<file path="config.mk">
export PLATFORM = ihp-sg13g2
export DESIGN_NAME = cla64_share_arb
export DESIGN_NICKNAME = d
export VERILOG_FILES = /design/src/rtl/cla64_share_arb.sv
export SDC_FILE = /design/constraint.sdc
export NUM_CORES = 1
export LEC_CHECK = 0
export ABC_AREA = 1
export BUFFER_PORTS_ARGS = -buffer_cell sg13g2_buf_4
export CAP_MARGIN = 20
export CORE_AREA = 18 18 306 309
export DETAILED_ROUTE_END_ITERATION = 10
export DIE_AREA = 0 0 324 327
export GPL_ROUTABILITY_DRIVEN = 0
export GPL_TIMING_DRIVEN = 0
export REMOVE_ABC_BUFFERS = 1
export SYNTH_ARGS = -nofsm -noshare
export SYNTH_HDL_FRONTEND = slang
export SYNTH_SLANG_ARGS = --single-unit
</file>
<file path="constraint.sdc">
create_clock -name clk -period 6.2 [get_ports clk]
set_clock_uncertainty 0.15 [all_clocks]
set_input_delay 0.31 -clock clk [delete_from_list [all_inputs] [get_ports clk]]
set_output_delay 0.31 -clock clk [all_outputs]
set_load 0.005 [all_outputs]
</file>
<file path="src/rtl/cla64_share_arb.sv">
// Round-robin front end sharing one 64-bit KPG parallel-prefix adder among NREQ requesters.
// Operands are registered ahead of the adder (S1) and results behind it (S2), fully back-pressured.
module cla64_share_arb #(
  parameter int NREQ = 2,
  parameter int IDW  = 2
) (
  input  logic                 clk,
  input  logic                 rst,
  input  logic [NREQ-1:0]      req_valid,
  output logic [NREQ-1:0]      req_ready,
  input  logic [NREQ*64-1:0]   req_a,
  input  logic [NREQ*64-1:0]   req_b,
  input  logic [NREQ-1:0]      req_cin,
  output logic                 rsp_valid,
  input  logic                 rsp_ready,
  output logic [63:0]          rsp_sum,
  output logic                 rsp_cout,
  output logic [IDW-1:0]       rsp_id
);

  typedef enum logic [1:0] {
    KPG_K = 2'b00,
    KPG_P = 2'b01,
    KPG_G = 2'b10
  } kpg_e;

  typedef struct packed {
    logic [63:0]    a;
    logic [63:0]    b;
    logic           cin;
    logic [IDW-1:0] id;
  } s1_t;

  typedef struct packed {
    logic [63:0]    sum;
    logic           cout;
    logic [IDW-1:0] id;
  } s2_t;

  function automatic kpg_e kpg_cell(input logic a, input logic b);
    if (a & b)      return KPG_G;
    else if (a ^ b) return KPG_P;
    else            return KPG_K;
  endfunction

  // A propagating upper group takes its carry status from the group below it.
  function automatic kpg_e kpg_join(input kpg_e hi, input kpg_e lo);
    return (hi == KPG_P) ? lo : hi;
  endfunction

  // Kogge-Stone prefix over 65 positions: position 0 is carry-in, position i+1 is bit i.
  // After the last level pre[i] is the resolved carry into bit i (always K or G).
  function automatic logic [64:0] kpg_add(input logic [63:0] a, input logic [63:0] b,
                                          input logic cin);
    kpg_e        bit_code [0:64];
    kpg_e        pre      [0:64];
    kpg_e        nxt      [0:64];
    logic [63:0] sum;
    logic        cout;
    bit_code[0] = cin ? KPG_G : KPG_K;
    for (int i = 0; i < 64; i++) bit_code[i+1] = kpg_cell(a[i], b[i]);
    pre = bit_code;
    for (int d = 1; d <= 64; d = d * 2) begin
      for (int j = 0; j <= 64; j++) begin
        if (j >= d) nxt[j] = kpg_join(pre[j], pre[j-d]);
        else        nxt[j] = pre[j];
      end
      pre = nxt;
    end
    for (int i = 0; i < 64; i++) sum[i] = a[i] ^ b[i] ^ (pre[i] == KPG_G);
    cout = (bit_code[64] == KPG_G) | ((bit_code[64] == KPG_P) & (pre[63] == KPG_G));
    return {cout, sum};
  endfunction

  function automatic int rr_index(input logic [IDW-1:0] base, input int step);
    return (int'(base) + step) % NREQ;
  endfunction

  logic [IDW-1:0] last;
  logic [IDW-1:0] grant_id;
  logic [NREQ-1:0] grant;
  logic           grant_any;
  logic           s1_valid, s2_valid;
  logic           s1_free, s2_load, accept;
  s1_t            s1_q, s1_d;
  s2_t            s2_q;
  logic [63:0]    adder_sum;
  logic           adder_cout;

  // Search starts one past the last accepted requester and wraps.
  // NOTE: every variable written in always_comb gets a default first, otherwise a latch is inferred.
  always_comb begin
    grant     = '0;
    grant_id  = '0;
    grant_any = 1'b0;
    for (int k = 1; k <= NREQ; k++) begin
      for (int j = 0; j < NREQ; j++) begin
        if (!grant_any && (j == rr_index(last, k)) && req_valid[j]) begin
          grant_any = 1'b1;
          grant_id  = IDW'(j);
          grant[j]  = 1'b1;
        end
      end
    end
  end

  assign s2_load   = s1_valid & (~s2_valid | rsp_ready);
  assign s1_free   = ~s1_valid | s2_load;
  assign req_ready = grant & {NREQ{s1_free & ~rst}};
  assign accept    = grant_any & s1_free & ~rst;

  always_comb begin
    s1_d    = '0;
    s1_d.id = grant_id;
    for (int j = 0; j < NREQ; j++) begin
      if (grant[j]) begin
        s1_d.a   = req_a[j*64 +: 64];
        s1_d.b   = req_b[j*64 +: 64];
        s1_d.cin = req_cin[j];
      end
    end
  end

  // NOTE: sequential state uses non-blocking assignments so every register samples pre-edge values.
  always_ff @(posedge clk) begin
    if (rst) begin
      s1_valid <= 1'b0;
      s1_q     <= '0;
      last     <= IDW'(NREQ - 1);
    end else if (accept) begin
      s1_valid <= 1'b1;
      s1_q     <= s1_d;
      last     <= grant_id;
    end else if (s2_load) begin
      s1_valid <= 1'b0;
    end
  end

  assign {adder_cout, adder_sum} = kpg_add(s1_q.a, s1_q.b, s1_q.cin);

  always_ff @(posedge clk) begin
    if (rst) begin
      s2_valid <= 1'b0;
      s2_q     <= '0;
    end else if (s2_load) begin
      s2_valid   <= 1'b1;
      s2_q.sum   <= adder_sum;
      s2_q.cout  <= adder_cout;
      s2_q.id    <= s1_q.id;
    end else if (rsp_ready) begin
      s2_valid <= 1'b0;
    end
  end

  assign rsp_valid = s2_valid;
  assign rsp_sum   = s2_q.sum;
  assign rsp_cout  = s2_q.cout;
  assign rsp_id    = s2_q.id;

endmodule

</file>
==> flow_metrics.env, run 1 <==
export IMPL_htree_levels=5
export IMPL_violations="max-fanout violations"
export IMPL_areaGrowthSynthToFinish_pct=43.72
export IMPL_total_power_w=0.004023
export IMPL_tightest_slew_ns=0.3422
export IMPL_r2r_setup_slack_ns=0.66
export IMPL_routed_wl_um=56970
export IMPL_cts_buffers=49
export IMPL_grt_usage=0.06915
export IMPL_clk_latency_ns=0.30
export IMPL_grt_pass1_vias=11680
export IMPL_setup_tns_final_ns=0
export IMPL_yosys_area_top_type="dfrbpq_1"
export IMPL_synth_comb_area_leader="compound AO/OA/AOI/OAI gates"
export IMPL_rr_startpoint="s1_q[2]$_SDFFE_PP0P_"
export IMPL_clockBufferDepth=3
export IMPL_grt_start_max_net_pins=17
export IMPL_synth_ff_type="dfrbpq_1"
export IMPL_route_metal3_wl_um=24530
export IMPL_whs_path_depth=3
export IMPL_root_buffer="buf_16"
export IMPL_grt_pass1_wl_um=84050
export IMPL_layout_nets=2309
export IMPL_synth_xor_area_frac=0.04395
export IMPL_r2r_worst_path_cells=63
export IMPL_ir_worst_vdd_mv=2.223
export IMPL_drive_gt1_frac=0.2179
export IMPL_start_util=0.2479
export IMPL_clkTransAtPathRegs_ns=0.03
export IMPL_die_h_um=327
export IMPL_rows=76
export IMPL_die_width_um=324
export IMPL_drt_iter0_markers=483
export IMPL_power_density_nw_per_um2=136.7
export IMPL_drt_metal2_wl_um=31430
export IMPL_dp_cells=1983
export IMPL_final_cell_area_um2=29430
export IMPL_wire_per_inst_um=27.78
export IMPL_port_buffer_count=331
export IMPL_cap_violations=0
export IMPL_synthMuxAreaShare=0
export IMPL_syn_area_um2=20480
export IMPL_min_from="req_a[1]"
export IMPL_seq_area_frac_synth=0.4761
export IMPL_synth_commonest_cells="a21oi_1 (231), o21ai_1 (223), dfrbpq_1 (199)"
export IMPL_postSynthAreaPerCell_um2=14.68
export IMPL_synthCells=1395
export IMPL_relSlewSlack=0.8635
export IMPL_antenna_cells=0
export IMPL_placed_cell_area_um2=27080
export IMPL_required_ns=6.23
export IMPL_worstPathArrival_ns=5.57
export IMPL_fin_crit_ns=5.540
export IMPL_crit_type="register to register"
export IMPL_tapCellCount=0
export IMPL_final_cell_count_no_fill=2051
export IMPL_dpl_hpwl_um=47680
export IMPL_route_detailed_drc=0
export IMPL_cp_max_fo=3
export IMPL_drv_fanout=1
export IMPL_end_kind="register"
export IMPL_first_pass_iters=4
export IMPL_finalSetupViolations=0
export IMPL_viasPerCell=5.510
export IMPL_crit_path_frequent_cell="nand2_2"
export IMPL_core_area_um2=82600
export IMPL_synthMostInstantiatedCell="a21oi_1"
export IMPL_synth_seq_cells=199
export IMPL_synth_compound_area_share=0.2709
export IMPL_finalHoldViolations=0
export IMPL_globalRouteOverflowTotal=0
export IMPL_slew_viol_final=0
export IMPL_ys_top_cells_by_area="dfrbpq_1 (48%), a21oi_1 (10%), o21ai_1 (9.9%), a22oi_1 (6.8%), nand2_1 (5.5%)"
export IMPL_cts_tree="built"
export IMPL_antenna_left=0
export IMPL_antenna_found_initial=0
export IMPL_r2r_end="rsp_sum[62]$_SDFFE_PP0P_"
export IMPL_max_stage_delay_ns=0.22
export IMPL_ys_types=26
export IMPL_cp_start_kind="register"
export IMPL_dieArea_um2=105900
export IMPL_slowest_stage="dfrbpq_1"
export IMPL_min_to="s1_q[68]$_SDFFE_PP0P_"
export IMPL_fmax_ghz=0.1805
export IMPL_leakage_nw=3528
export IMPL_hold_class="input pin to register"
export IMPL_ys_warn_count=1
export IMPL_metal4_length_um=1013
export IMPL_synthSimpleGateAreaFrac=0.1460
export IMPL_cts_sinks=199
export IMPL_timing_final_crit_share=0.8936
export IMPL_dr_total_vias=11300
export IMPL_num_io_pins=333
export IMPL_status="finished, violations left"
export IMPL_synth_top_area_frac=0.4761
-- worst max path at each step --
stage,start,endpoint,slack (ns),depth (start not counted)
after floorplan,s1_q[3]$_SDFFE_PP0P_,rsp_sum[63]$_SDFFE_PP0P_,1.64,62
after detailed placement,s1_q[2]$_SDFFE_PP0P_,rsp_sum[62]$_SDFFE_PP0P_,0.40,63
after CTS,s1_q[2]$_SDFFE_PP0P_,rsp_sum[62]$_SDFFE_PP0P_,0.39,63
after global routing,s1_q[3]$_SDFFE_PP0P_,rsp_sum[62]$_SDFFE_PP0P_,-0.008,63
after global placement,req_valid[0],s1_q[104]$_SDFFE_PP0P_,0.12,5
final,s1_q[2]$_SDFFE_PP0P_,rsp_sum[62]$_SDFFE_PP0P_,0.66,63
-- sequential cells by signal, indices dropped and copies added, names as in the netlist --
register   flops
rsp_sum       64
rsp_valid      1
rsp_id         1
rsp_cout       1
last           1
s1_valid       1
s1_q         130
-- per-stage QoR --
| step | setup slack (ns) | hold WS [ns] | util |
|---|---|---|---|
| 2_1_floorplan | 1.645 | 0.1249 | - |
| 3_3_place_gp | 0.1161 | 0.1336 | 0.3145 |
| 3_5_place_dp | 0.3987 | 0.1397 | 0.3278 |
| 4_1_cts | 0.3867 | 0.02804 | 0.3554 |
| 5_1_grt | -0.008411 | 0.01951 | 0.3563 |
| 6_report | 0.6596 | 0.08190 | 0.3563 |
-- what timing repair did --
item	4_1_cts	5_1_grt
hold endpoints to repair	2	0
hold buffers	1	0
setup endpoints to repair	0	7
gates resized for setup	0	0
setup buffers	0	11
-- cell type report --
class | instances | area, um^2
Clock buffer | 49 | 2223
Clock inverter | 7 | 38.10
Fill cell | 5330 | 53170
Inverter | 97 | 528.0
Multi-Input combinational cell | 1004 | 9440
Sequential cell | 199 | 9749
Tie cell | 200 | 1452
Timing Repair Buffer | 495 | 6004
-- power breakdown --
group	internal [W]	total, W	switching (W)
Sequential	0.00186	0.00190	0.0000442
Clock	0.00115	0.00163	0.000482
Combinational	0.000228	0.000487	0.000259
Total	0.00323	0.00402	0.000785
-- per-layer routing --
metal,GRT usage,part of all wire,vias to the layer above
Metal5,0,0,-
Metal4,0.0005639,0.018,0
Metal3,0.1095,0.43,178
Metal2,0.1734,0.55,5028
Metal1,-,-,6094
-- critical path, delay by kind of cell, from the launching register on --
family          cells  cell delay, ns
compound gates      2            0.20
flops               1            0.22
buf+inv             1            0.05
simple gates       60            4.79
-- placed cells by master, fill, tap and decap left out --
master,instances
buf_4,331
a21oi_1,231
o21ai_1,223
dfrbpq_1,199
tiehi,199
buf_1,163
nand2_1,154
a22oi_1,129
inv_1,104
nand2_2,50
nor2_1,50
buf_16,49
xnor2_1,32
nand3_1,31
xor2_1,30
or2_1,20
nand2b_1,19
nor2b_1,13
or2_2,13
and2_1,3
a21oi_2,2
nor2_2,1
and2_2,1
nand4_1,1
nor3_1,1
tielo,1
dlygate4sd3_1,1
-- kinds of logic after synthesis --
kind of cell	count (synthesis)
compound gates	585
buf+inv	190
xor+xnor	62
flops	199
simple gates	357
other cells	2
Note: power is estimated with default switching activity, not from simulation.
==> inputs of run 2 (changes only) <==
--- a/config.mk
+++ b/config.mk
@@ -8,9 +8,9 @@
 export ABC_AREA = 1
 export BUFFER_PORTS_ARGS = -buffer_cell sg13g2_buf_4
 export CAP_MARGIN = 20
-export CORE_AREA = 18 18 306 309
+export CORE_AREA = 22 22 310 313
 export DETAILED_ROUTE_END_ITERATION = 10
-export DIE_AREA = 0 0 324 327
+export DIE_AREA = 0 0 332 335
 export GPL_ROUTABILITY_DRIVEN = 0
 export GPL_TIMING_DRIVEN = 0
 export REMOVE_ABC_BUFFERS = 1
==> flow_metrics.env, run 2 (synthesized netlist as in run 1, its figures left out) <==
export IMPL_layout_nets=2311
export IMPL_fmax_ghz=0.1827
export IMPL_route_detailed_drc=0
export IMPL_crit_type="register to register"
export IMPL_dieArea_um2=111200
export IMPL_globalRouteOverflowTotal=0
export IMPL_fillers=5367
export IMPL_port_buffer_count=331
export IMPL_final_common_cell="buf_4"
export IMPL_p_seq_frac=0.474
export IMPL_end_kind="register"
export IMPL_drv_fanout=1
export IMPL_ir_worst_vdd_mv=3.169
export IMPL_pre_cts_ws_ns=0.4495
export IMPL_grt_start_max_net_pins=17
export IMPL_viasPerCell=5.535
export IMPL_power_frac_clock=0.405
export IMPL_min_from="req_a[28]"
export IMPL_p_comb_frac=0.122
export IMPL_startpoint="s1_q[3]$_SDFFE_PP0P_"
export IMPL_slowest_stage="dfrbpq_1"
export IMPL_violations="max-fanout violations"
export IMPL_drt_iter0_markers=443
export IMPL_relSlewSlack=0.8026
export IMPL_finalHoldViolations=0
export IMPL_slew_viol_final=0
export IMPL_die_h_um=335
export IMPL_htree_levels=5
export IMPL_rows=76
export IMPL_clk_latency_ns=0.30
export IMPL_mostFrequentLayoutCells="buf_4 (331), a21oi_1 (231), o21ai_1 (223), dfrbpq_1 (199), tiehi (199)"
export IMPL_die_width_um=332
export IMPL_max_stage_delay_ns=0.20
export IMPL_clkTransAtPathRegs_ns=0.02
export IMPL_hold_class="input pin to register"
export IMPL_clockBufferDepth=3
export IMPL_finalSetupViolations=0
export IMPL_cp_max_fo=4
export IMPL_core_area_um2=82600
export IMPL_timing_final_crit_share=0.8826
export IMPL_antenna_found_initial=0
export IMPL_grt_usage=0.06893
export IMPL_crit_path_frequent_cell="nand2_2"
export IMPL_cap_violations=0
export IMPL_rr_startpoint="s1_q[3]$_SDFFE_PP0P_"
export IMPL_tightest_slew_ns=0.4949
export IMPL_cp_start_kind="register"
export IMPL_power_density_nw_per_um2=136.2
export IMPL_cts_sinks=199
export IMPL_status="finished, violations left"
export IMPL_dpl_hpwl_um=49990
export IMPL_required_ns=6.22
export IMPL_dr_total_vias=11370
export IMPL_antenna_left=0
export IMPL_largest_reg_flops=130
export IMPL_swShare=0.1933
export IMPL_leakage_nw=3516
export IMPL_first_pass_iters=5
export IMPL_root_buffer="buf_16"
export IMPL_routed_wl_um=59330
export IMPL_r2r_setup_slack_ns=0.73
export IMPL_fin_ws_ns=0.7276
export IMPL_tapCellCount=0
export IMPL_regMostFlops="s1_q"
export IMPL_drive_gt1_frac=0.2187
export IMPL_start_util=0.2479
export IMPL_worstPathArrival_ns=5.49
export IMPL_grt_pass1_wl_um=86560
export IMPL_cts_tree="built"
export IMPL_power_internal_w=0.003234
export IMPL_cts_buffers=49
export IMPL_setup_tns_final_ns=0
export IMPL_num_io_pins=333
export IMPL_wire_per_inst_um=28.89
export IMPL_fin_crit_ns=5.472
export IMPL_grt_pass1_vias=11620
export IMPL_switchingPower_w=0.0007760
export IMPL_areaGrowthSynthToFinish_pct=43.86
-- run 2: cell types whose count changed in the layout (fill, tap and decap cells not counted), sizes merged --
cell	before	now
buf	543	545
antennanp	0	1
-- run 2: worst paths after layout --
path                                    to  cells after the start
setup / recovery  rsp_sum[63]$_SDFFE_PP0P_                     62
hold / removal       s1_q[95]$_SDFFE_PP0P_                      3
setup reg to reg  rsp_sum[63]$_SDFFE_PP0P_                     62
hold reg to reg     rsp_id[0]$_SDFFE_PP0P_                      2
-- run 2: layer usage --
metal	wire length, um	GRT usage
Metal4	1599	0.002152
Metal3	24770	0.1062
Metal5	0	0
Metal2	32960	0.1749
-- run 2: critical path: cells and delay by family (launching register included) --
family,cells,cell delay (ns)
AO/OA/AOI/OAI,2,0.22
flip-flops,1,0.20
AND/OR/NAND/NOR,60,4.78
-- run 2: what timing repair did --
action	CTS	global route
resized for setup	0	2
setup buffers	0	14
hold buffers	1	0
setup endpoints to repair	0	7
endpoints found under the hold margin	2	0
-- run 2: cell type report --
type                            instances  area, um^2  share of cell area
Clock inverter                          7       38.10            0.001293
Antenna cell                            1       5.443           0.0001848
Multi-Input combinational cell       1004        9448              0.3207
Sequential cell                       199        9749              0.3309
Inverter                               97       528.0             0.01792
Tie cell                              200        1452             0.04927
Timing Repair Buffer                  497        6018              0.2043
Clock buffer                           49        2223             0.07545
-- run 2: per-stage QoR --
stage                     instance area (um^2)  std cells  total power [W]  hold slack, ns  utilization
final                                    29460       2054         0.004014         0.08721       0.3567
after detailed placement                 27070       1982         0.002406          0.1404       0.3277
after CTS                                29350       2039         0.004049         0.01403       0.3553
after floorplan                          21170       1500         0.002186          0.1249            -
after global placement                   25970       1831         0.002424          0.1344       0.3145
after global routing                     29460       2053         0.004165         0.03598       0.3566
-- run 2: power by group through the flow --
stage | Clock, W | Sequential [W] | Combinational, W
finish | 0.00162 | 0.00190 | 0.000489
global route | 0.00171 | 0.00191 | 0.000550
CTS | 0.00165 | 0.00190 | 0.000496
detailed placement | 0 | 0.00191 | 0.000493
global placement | 0 | 0.00191 | 0.000514
floorplan | 0 | 0.00190 | 0.000285
==> inputs of run 3 (changes only) <==
--- a/config.mk
+++ b/config.mk
@@ -13,7 +13,6 @@
 export DIE_AREA = 0 0 332 335
 export GPL_ROUTABILITY_DRIVEN = 0
 export GPL_TIMING_DRIVEN = 0
-export REMOVE_ABC_BUFFERS = 1
 export SYNTH_ARGS = -nofsm -noshare
 export SYNTH_HDL_FRONTEND = slang
 export SYNTH_SLANG_ARGS = --single-unit
==> flow_metrics.env, run 3 (synthesized netlist as in run 1, its figures left out) <==
export IMPL_status="finished, violations left"
export IMPL_violations="max-fanout violations"
export IMPL_grt_start_max_net_pins=17
export IMPL_wire_per_inst_um=32.38
export IMPL_clk_latency_ns=0.31
export IMPL_dieArea_um2=111200
export IMPL_root_buffer="buf_16"
export IMPL_setup_tns_final_ns=0
export IMPL_mostFrequentLayoutCells="buf_4 (331), a21oi_1 (231), o21ai_1 (223), dfrbpq_1 (199), tiehi (199)"
export IMPL_drive_gt1_frac=0.2177
export IMPL_grt_pass1_wl_um=95440
export IMPL_cts_setup_buffers=0
export IMPL_largest_reg_flops=130
export IMPL_end_kind="register"
export IMPL_grt_usage=0.07821
export IMPL_viasPerCell=5.705
export IMPL_drv_fanout=1
export IMPL_dpl_hpwl_um=56960
export IMPL_drt_iter0_markers=598
export IMPL_areaGrowthSynthToFinish_pct=44.82
export IMPL_layout_nets=2330
export IMPL_cp_max_fo=4
export IMPL_fmax_ghz=0.1856
export IMPL_clockBufferDepth=3
export IMPL_start_util=0.2479
export IMPL_r2r_setup_slack_ns=0.81
export IMPL_grt_pass1_vias=12060
export IMPL_final_common_cell="buf_4"
export IMPL_route_detailed_drc=0
export IMPL_power_density_nw_per_um2=136.4
export IMPL_rows=76
export IMPL_ir_worst_vdd_mv=6.824
export IMPL_htree_levels=5
export IMPL_fillers=5312
export IMPL_fin_crit_ns=5.387
export IMPL_first_pass_iters=5
export IMPL_tapCellCount=0
export IMPL_globalRouteOverflowTotal=0
export IMPL_tightest_slew_ns=0.4864
export IMPL_cts_sinks=199
export IMPL_required_ns=6.23
export IMPL_max_stage_delay_ns=0.23
export IMPL_antenna_found_initial=0
export IMPL_num_io_pins=333
export IMPL_die_width_um=332
export IMPL_crit_type="register to register"
export IMPL_slew_viol_final=0
export IMPL_crit_path_frequent_cell="nand2_2"
export IMPL_port_buffer_count=331
export IMPL_hold_class="input pin to register"
export IMPL_dr_total_vias=11820
export IMPL_finalSetupViolations=0
export IMPL_die_h_um=335
export IMPL_leakage_nw=3519
export IMPL_timing_final_crit_share=0.8689
export IMPL_finalHoldViolations=0
export IMPL_cts_resized=0
export IMPL_cts_buffers=49
export IMPL_holdWs_ns=0.08045
export IMPL_core_area_um2=82600
export IMPL_antenna_left=0
export IMPL_rsz0062_at_grt="no"
export IMPL_clkTransAtPathRegs_ns=0.02
export IMPL_slowest_stage="dfrbpq_1"
export IMPL_cap_violations=0
export IMPL_regMostFlops="s1_q"
export IMPL_cts_tree="built"
export IMPL_relSlewSlack=0.8060
export IMPL_worstPathArrival_ns=5.41
export IMPL_routed_wl_um=67080
export IMPL_antenna_cells=0
export IMPL_cp_start_kind="register"
run 3: cell types whose count changed in the layout (fill, tap and decap cells not counted):
cell / delta
dlygate4sd2_1: +1
nand2_1: +2
buf_1: +14
antennanp: -1
nand2_2: -2
buf_8: +4
run 3: metal layers:
metal / wire length (um) / vias up / part of all wire / GRT usage
Metal2: 36010 / 5356 / 0.54 / 0.1959
Metal5: 0 / - / 0 / 0
Metal3: 28550 / 314 / 0.43 / 0.1225
Metal4: 2520 / 0 / 0.038 / 0.002460
Metal1: - / 6151 / - / -
run 3: timing repair:
action / in CTS / in global routing
setup endpoints to repair: 0 / 0
hold buffers: 1 / 0
hold endpoints to repair: 2 / 0
run 3: final cells by class:
class / count / area [um^2] / area share
Timing Repair Buffer: 423 / 5481 / 0.1848
Clock buffer: 49 / 2223 / 0.07494
Inverter: 97 / 528.0 / 0.01780
Multi-Input combinational cell: 1004 / 9440 / 0.3183
Sequential cell: 199 / 9749 / 0.3287
Buffer: 93 / 747.5 / 0.02520
Tie cell: 200 / 1452 / 0.04894
Clock inverter: 7 / 38.10 / 0.001285
run 3: per-stage QoR:
| stage | cell area, um^2 | std cells | util | power [W] | worst slack [ns] |
|---|---|---|---|---|---|
| detailed placement | 27350 | 2011 | 0.3311 | 0.002433 | 0.7424 |
| global placement | 26720 | 1924 | 0.3235 | 0.002400 | 0.8465 |
| global route | 29660 | 2072 | 0.3591 | 0.004191 | 0.01465 |
| floorplan | 21920 | 1593 | - | 0.002160 | 1.693 |
| CTS | 29630 | 2068 | 0.3587 | 0.004070 | 0.7177 |
| finish | 29660 | 2072 | 0.3591 | 0.004046 | 0.8130 |
run 3: final timing paths:
path	cells past startpoint	to	startpoint
max reg2reg	62	rsp_sum[63]$_SDFFE_PP0P_	s1_q[2]$_SDFFE_PP0P_
min reg2reg	2	rsp_id[0]$_SDFFE_PP0P_	rsp_id[0]$_SDFFE_PP0P_
min	3	s1_q[69]$_SDFFE_PP0P_	req_a[2]
max	62	rsp_sum[63]$_SDFFE_PP0P_	s1_q[2]$_SDFFE_PP0P_
run 3: critical path, delay by kind of cell (launching register included):
family	cells	cell delay, ns
compound gates	2	0.20
buf+inv	1	0.05
flops	1	0.23
simple gates	59	4.64
run 3: where the power goes:
part,switching [W],internal (W)
clock,0.000475,0.00115
sequential,0.0000471,0.00186
combinational,0.000280,0.000234
total,0.000802,0.00324
